**config.mk**
```make
export PLATFORM = asap7
export DESIGN_NAME = multiband_eq
export DESIGN_NICKNAME = d
export VERILOG_FILES = /design/src/rtl/eq_pkg.sv /design/src/rtl/eq_mac.sv /design/src/rtl/multiband_eq.sv
export SDC_FILE = /design/constraint.sdc
export NUM_CORES = 2
export LEC_CHECK = 0
export BUFFER_PORTS_ARGS = -buffer_cell BUFx2_ASAP7_75t_R
export CAP_MARGIN = 5
export CORE_UTILIZATION = 38
export CORNER = TC
export CTS_CLUSTER_SIZE = 20
export DETAILED_ROUTE_END_ITERATION = 16
export SLEW_MARGIN = 20
export SYNTH_ARGS = -nofsm -noshare
export SYNTH_HDL_FRONTEND = slang
export SYNTH_SLANG_ARGS = --single-unit
```
**constraint.sdc**
```tcl
# times in ps, capacitances in fF
create_clock -name clk -period 1580 [get_ports clk]
set_clock_uncertainty 10 [all_clocks]
set_input_delay 79 -clock clk [delete_from_list [all_inputs] [get_ports clk]]
set_output_delay 79 -clock clk [all_outputs]
set_load 2 [all_outputs]
```
**src/rtl/eq_pkg.sv**
```systemverilog
// Shared types, coefficient layout and fixed-point helpers for the multiband equaliser.
package eq_pkg;

  typedef enum logic [2:0] {StIdle, StMac, StWb, StGain, StOut} eq_state_e;

  localparam int CoefB0         = 0;
  localparam int CoefB1         = 1;
  localparam int CoefB2         = 2;
  localparam int CoefA1         = 3;
  localparam int CoefA2         = 4;
  localparam int CoefGain       = 5;
  localparam int NumCoefPerBand = 6;

  // Identity response: unity b0 and unity gain on band 0 only.
  localparam int IdentityBand   = 0;

  function automatic int identity_coef(input int idx, input int frac);
    int band;
    int sel;
    band = idx / NumCoefPerBand;
    sel  = idx % NumCoefPerBand;
    if (band == IdentityBand && (sel == CoefB0 || sel == CoefGain)) return 1 << frac;
    return 0;
  endfunction

  // Round half up at bit frac, then clamp to a signed width-bit range.
  function automatic logic signed [63:0] round_sat(input logic signed [63:0] acc,
                                                   input int width, input int frac);
    logic signed [63:0] r;
    logic signed [63:0] hi;
    logic signed [63:0] lo;
    r  = (acc + (64'sd1 <<< (frac - 1))) >>> frac;
    hi = (64'sd1 <<< (width - 1)) - 64'sd1;
    lo = -(64'sd1 <<< (width - 1));
    if (r > hi) return hi;
    if (r < lo) return lo;
    return r;
  endfunction

endpackage

```
**src/rtl/eq_mac.sv**
```systemverilog
// Shared signed multiplier with add/subtract accumulator and round/saturate readout.
module eq_mac
  import eq_pkg::*;
#(
  parameter int unsigned WIDTH = 16,
  parameter int unsigned FRAC  = 14,
  parameter int unsigned ACC_W = 2 * WIDTH + 8
) (
  input  logic                    clk_i,
  input  logic                    reset_i,
  input  logic                    clr_i,
  input  logic                    acc_en_i,
  input  logic                    sub_i,
  input  logic signed [WIDTH-1:0] a_i,
  input  logic signed [WIDTH-1:0] b_i,
  output logic signed [ACC_W-1:0] prod_o,
  output logic signed [WIDTH-1:0] rnd_o
);

  logic signed [2*WIDTH-1:0] mul;
  logic signed [ACC_W-1:0]   acc_q, acc_d;

  assign mul    = a_i * b_i;
  assign prod_o = ACC_W'(mul);
  assign rnd_o  = WIDTH'(round_sat(64'(acc_q), int'(WIDTH), int'(FRAC)));

  always_comb begin
    acc_d = acc_q;
    if (clr_i) begin
      acc_d = '0;
    end else if (acc_en_i) begin
      acc_d = sub_i ? acc_q - prod_o : acc_q + prod_o;
    end
  end

  always_ff @(posedge clk_i) begin
    if (reset_i) acc_q <= '0;
    else         acc_q <= acc_d;
  end

endmodule

```
**src/rtl/multiband_eq.sv**
```systemverilog
// N-band, multi-channel biquad equaliser sharing one multiplier under a sequencing FSM.
module multiband_eq
  import eq_pkg::*;
#(
  parameter int unsigned WIDTH  = 16,
  parameter int unsigned FRAC   = 14,
  parameter int unsigned NBANDS = 3,
  parameter int unsigned NCH    = 2,
  parameter int unsigned ACC_W  = 2 * WIDTH + 8
) (
  input  logic                          clk,
  input  logic                          reset,
  input  logic                          in_valid,
  output logic                          in_ready,
  input  logic [$clog2(NCH)-1:0]        in_ch,
  input  logic signed [WIDTH-1:0]       audio_in,
  output logic                          out_valid,
  output logic [$clog2(NCH)-1:0]        out_ch,
  output logic signed [WIDTH-1:0]       audio_out,
  input  logic                          bypass,
  input  logic                          coef_we,
  output logic                          coef_ready,
  input  logic [$clog2(6*NBANDS)-1:0]   coef_addr,
  input  logic signed [WIDTH-1:0]       coef_wdata
);

  localparam int unsigned NCOEF = 6 * NBANDS;
  localparam int unsigned CA_W  = $clog2(NCOEF);
  localparam int unsigned CH_W  = $clog2(NCH);
  localparam int unsigned BW    = $clog2(NBANDS);

  typedef logic signed [WIDTH-1:0] samp_t;

  eq_state_e               state_q, state_d;
  logic [2:0]              tap_q, tap_d;
  logic [BW-1:0]           band_q, band_d;
  samp_t                   x_q, x_d, yk_q, yk_d, res_q, res_d, audio_out_q, audio_out_d;
  logic [CH_W-1:0]         ch_q, ch_d, out_ch_q, out_ch_d;
  logic                    byp_q, byp_d, out_phase_q, out_phase_d, out_valid_q, out_valid_d;
  logic signed [ACC_W-1:0] out_acc_q, out_acc_d;
  samp_t                   coef_q [NCOEF], coef_d [NCOEF];
  samp_t                   x1_q [NCH], x1_d [NCH], x2_q [NCH], x2_d [NCH];
  samp_t                   y1_q [NCH][NBANDS], y1_d [NCH][NBANDS];
  samp_t                   y2_q [NCH][NBANDS], y2_d [NCH][NBANDS];

  logic                    mac_clr, mac_acc_en, mac_sub;
  samp_t                   mac_a, mac_b, mac_rnd;
  logic signed [ACC_W-1:0] mac_prod;
  logic [CA_W-1:0]         coef_idx;

  assign in_ready   = (state_q == StIdle);
  assign coef_ready = in_ready;
  assign out_valid  = out_valid_q;
  assign out_ch     = out_ch_q;
  assign audio_out  = audio_out_q;

  assign coef_idx = CA_W'(32'(band_q) * 6 +
                          ((state_q == StGain) ? 32'(CoefGain) : 32'(tap_q)));

  eq_mac #(
    .WIDTH (WIDTH),
    .FRAC  (FRAC),
    .ACC_W (ACC_W)
  ) u_mac (
    .clk_i    (clk),
    .reset_i  (reset),
    .clr_i    (mac_clr),
    .acc_en_i (mac_acc_en),
    .sub_i    (mac_sub),
    .a_i      (mac_a),
    .b_i      (mac_b),
    .prod_o   (mac_prod),
    .rnd_o    (mac_rnd)
  );

  always_comb begin
    state_d     = state_q;
    tap_d       = tap_q;
    band_d      = band_q;
    x_d         = x_q;
    ch_d        = ch_q;
    byp_d       = byp_q;
    yk_d        = yk_q;
    res_d       = res_q;
    out_acc_d   = out_acc_q;
    out_phase_d = out_phase_q;
    audio_out_d = audio_out_q;
    out_ch_d    = out_ch_q;
    out_valid_d = 1'b0;
    coef_d      = coef_q;
    x1_d        = x1_q;
    x2_d        = x2_q;
    y1_d        = y1_q;
    y2_d        = y2_q;
    mac_clr     = 1'b0;
    mac_acc_en  = 1'b0;
    mac_sub     = 1'b0;
    mac_a       = coef_q[coef_idx];
    mac_b       = x_q;

    if (state_q == StIdle && coef_we && 32'(coef_addr) < NCOEF) begin
      coef_d[coef_addr] = coef_wdata;
    end

    unique case (state_q)
      StIdle: begin
        // Out-of-range channels are consumed without touching any state.
        if (in_valid && 32'(in_ch) < NCH) begin
          x_d         = audio_in;
          ch_d        = in_ch;
          byp_d       = bypass;
          band_d      = '0;
          tap_d       = '0;
          out_acc_d   = '0;
          out_phase_d = 1'b0;
          mac_clr     = 1'b1;
          state_d     = StMac;
        end
      end
      StMac: begin
        mac_acc_en = 1'b1;
        case (tap_q)
          3'd0:    mac_b = x_q;
          3'd1:    mac_b = x1_q[ch_q];
          3'd2:    mac_b = x2_q[ch_q];
          3'd3:    begin mac_b = y1_q[ch_q][band_q]; mac_sub = 1'b1; end
          default: begin mac_b = y2_q[ch_q][band_q]; mac_sub = 1'b1; end
        endcase
        if (tap_q == 3'd4) state_d = StWb;
        else               tap_d   = tap_q + 3'd1;
      end
      StWb: begin
        yk_d                 = mac_rnd;
        y2_d[ch_q][band_q]   = y1_q[ch_q][band_q];
        y1_d[ch_q][band_q]   = mac_rnd;
        state_d              = StGain;
      end
      StGain: begin
        mac_b     = yk_q;
        mac_clr   = 1'b1;
        out_acc_d = out_acc_q + mac_prod;
        if (32'(band_q) == NBANDS - 1) begin
          state_d = StOut;
        end else begin
          band_d  = band_q + BW'(1);
          tap_d   = '0;
          state_d = StMac;
        end
      end
      StOut: begin
        // Two phases: register the rounded sum first, then publish.
        if (!out_phase_q) begin
          res_d       = WIDTH'(round_sat(64'(out_acc_q), int'(WIDTH), int'(FRAC)));
          out_phase_d = 1'b1;
        end else begin
          audio_out_d = byp_q ? x_q : res_q;
          out_ch_d    = ch_q;
          out_valid_d = 1'b1;
          x2_d[ch_q]  = x1_q[ch_q];
          x1_d[ch_q]  = x_q;
          state_d     = StIdle;
        end
      end
      default: state_d = StIdle;
    endcase
  end

  always_ff @(posedge clk) begin
    if (reset) begin
      state_q     <= StIdle;
      tap_q       <= '0;
      band_q      <= '0;
      x_q         <= '0;
      ch_q        <= '0;
      byp_q       <= 1'b0;
      yk_q        <= '0;
      res_q       <= '0;
      out_acc_q   <= '0;
      out_phase_q <= 1'b0;
      audio_out_q <= '0;
      out_ch_q    <= '0;
      out_valid_q <= 1'b0;
      for (int unsigned i = 0; i < NCOEF; i++) begin
        coef_q[i] <= WIDTH'(identity_coef(int'(i), int'(FRAC)));
      end
      for (int unsigned c = 0; c < NCH; c++) begin
        x1_q[c] <= '0;
        x2_q[c] <= '0;
        for (int unsigned k = 0; k < NBANDS; k++) begin
          y1_q[c][k] <= '0;
          y2_q[c][k] <= '0;
        end
      end
    end else begin
      state_q     <= state_d;
      tap_q       <= tap_d;
      band_q      <= band_d;
      x_q         <= x_d;
      ch_q        <= ch_d;
      byp_q       <= byp_d;
      yk_q        <= yk_d;
      res_q       <= res_d;
      out_acc_q   <= out_acc_d;
      out_phase_q <= out_phase_d;
      audio_out_q <= audio_out_d;
      out_ch_q    <= out_ch_d;
      out_valid_q <= out_valid_d;
      coef_q      <= coef_d;
      x1_q        <= x1_d;
      x2_q        <= x2_d;
      y1_q        <= y1_d;
      y2_q        <= y2_d;
    end
  end

endmodule

```
==> flow_summary.toml <==
[outcome]
status = "complete, but fails checks"
violations = "negative setup slack"

[sta]
fin_ws_ps = -3.54
whs_ps = 15.1
fmaxAchievable_ghz = 0.631
rsz0062_at_grt = "true"
final_min_period_over_clock_period_pct = 100
hold_violations = 0
tightest_slew_ps = 247
setup_violations = 2
relSlewSlack_pct = 23.0
min_period_ps = 1584
drv_slew = 0

[worst_setup_path]
path_delay_family = "adder cells"
start_kind = "flop"
cp-end-kind = "flop"
criticalPathCategory = "reg2reg"
crit_start = "band_q[0]"
required_ps = 1645
crit_slowest_cell = "FAx1"
critPathMaxStageDelay_ps = 78
cp_num_buf_inv = 10
r2r-start = "band_q[0]"
crit_arrival_ps = 1649
crit_fanout = 42
critPathMostFrequentCell = "FAx1"

[floorplanning]
placementRows = 160
die_h_microns = 45.3
die_x_microns = 45.3
io_pins = 63
start_util_pct = 38.2
coreArea_sq_um = 1870
die_area_sq_um = 2060

[yosys]
synth_top_area_share_pct = 28.6
ys_warn_count = 1
syn-cell-area_sq_um = 714
synth_area_leaders = "DFFHQNx1 29%, OA211x2 12%, NAND2x1 9.5%, FAx1 6.9%, AND2x2 4.8%"
syn_nets = 6008
yosysUniqueCellTypes = 50
ys.flop_type = "DFFHQNx1"
yosysTopAreaCell = "DFFHQNx1"
synth-seq-cells = 701
synth_commonest_cells = "779 x NAND2x1, 740 x OA211x2, 701 x DFFHQNx1"
synth-seq-area-share_pct = 28.6
syn-instance-count = 5724
synth_most_common_cell = "NAND2x1"
synthArstFlopShare_pct = 0
avgSynthCellArea_sq_um = 0.125

[cells_and_area]
antenna_cells = 0
multiInputGateArea_sq_um = 453
final_cell_area_sq_um = 767
drive_gt1_share_pct = 42.3
regArea_sq_um = 204
area_growth_pct = 7.39
layout.nets = 6134
fillers = 8864

[clock_tree]
insertion_delay_ps = 92
cts_tree = "built"
htreeDepth = 2
clockBufferDepth = 3
clkSinkCount = 701
clkTransAtPathRegs_ps = 16
numCtsBuffers = 42
clockRootBuffer = "BUFx16f"

[global_routing]
use_m2_pct = 25.4
track_usage_pct = 10.3
grt_overflow = 0
grt_pass1_wl_microns = 27000
grt_start_max_net_pins = 237
use_m4_pct = 1.89
grt_busiest_layer = "M2"
grt_util_m3_pct = 21.3
grt_pass1_vias = 46300

[placement]
post_dp_cell_area_sq_um = 736
io_buffer_count = 62
place_congestion = 0.612
dpl.hpwl_microns = 13100

[worst_hold_path]
min_from = "audio_in[15]"
hp-class = "in2reg"

[power]
total_power_mw = 3.61
power.density_nw_per_um2 = 4710
peakVddDrop_mv = 3.91
leakage_nw = 769

[drt]
drt-total-wl_microns = 18300
drt_iter0_drc = 1442
wl_per_cell_microns = 2.91
postRouteAntennaNets = 0
drt_pre_antenna_iters = 4
vias_per_cell = 8.38
num_vias = 52600
drc = 0

[job]
cap_violations = 0
cells in the final DEF (no fill, tap or decap), drive strengths merged, types with 218 or more instances in the layout:
cell type  Yosys  final
FA           241    241
AO21         273    273
BUF          444    592
XNOR2        218    218
DFFHQN       701    701
AND2         394    394
OR3          218    218
NAND2        780    780
INV          588    591
OA211        740    740
worst paths after layout:
path | endpoint | slack (ps) | depth (start not counted)
worst max-delay path | u_mac.acc_q[35] | -4 | 46
worst min-delay path | x_q[15] | 15 | 2
worst max register to register | u_mac.acc_q[35] | -4 | 46
worst min register to register | out_acc_q[6] | 43 | 1
layer usage:
layer  up-vias  wire length (microns)  part of all wire (%)
M6           0                      0                     0
M3        3148                   9060                    49
M5           2                    355                   1.9
M7           -                      0                     0
M2       30100                   7130                    39
M4         204                   1770                   9.7
M1       19200                      -                     -
flip-flops by register name, indices dropped and copies added, names as in the netlist:
name         flops
coef_q         288
y1_q            96
y2_q            96
out_acc_q       40
u_mac.acc_q     40
x1_q            32
x2_q            32
audio_out       16
res_q           16
x_q             16
yk_q            16
state_q          3
tap_q            3
band_q           2
byp_q            1
ch_q             1
out_ch           1
out_phase_q      1
out_valid        1
worst register-to-register path, delay by kind of cell, from the launching register on:
family / cells / stage delay (ps)
buf+inv: 10 / 236
xor+xnor: 2 / 64
fa+ha+maj: 11 / 488
flops: 1 / 68
compound gates: 12 / 367
simple gates: 11 / 335
per-stage QoR:
step / cells / TNS [ps] / utilization, % / worst slack (ps)
detailed placement: 6139 / -334 / 39.3 / -46.4
floorplan: 5724 / -1136 / - / -119
CTS: 6244 / 0 / 40.7 / 0.150
finish: 6280 / -4.48 / 41.0 / -3.54
global placement: 6139 / -296 / 39.3 / -45.4
global route: 6280 / -385 / 41.0 / -43.4
logic make-up (layout without fill, tap and decap cells):
kind of cell,count (synthesis),after routing,synth area share (%)
adders and majority gates,324,324,8.42
and+or+nand+nor,1857,1857,23.3
DFF,701,701,28.6
buffers and inverters,1032,1187,8.18
xor gates and xnor gates,307,307,6.91
AOI/OAI and AO/OA,1503,1503,24.6
where the power goes:
| group | switching (mW) | internal [mW] | total (mW) | leakage (nW) |
|---|---|---|---|---|
| Combinational | 1.30 | 1.27 | 2.56 | 582 |
| Sequential | 0.0195 | 0.546 | 0.566 | 154 |
| Clock | 0.200 | 0.282 | 0.483 | 33.1 |
repair_timing:
action	4_1_cts	5_1_grt
endpoints found under the hold margin	12	0
endpoints found under the setup margin	13	21
cloned	0	0
hold buffers	12	0
setup buffers	20	28
pin swaps	41	75
gates resized for setup	8	19
area by class of cell:
type	instances	area share [%]
Clock buffer	66	2.61
Clock inverter	7	0.245
Inverter	588	3.39
Multi-Input combinational cell	3991	59.0
Sequential cell	701	26.7
Tap cell	401	1.53
Timing Repair Buffer	526	6.53
(Power assumes the default switching activity.)
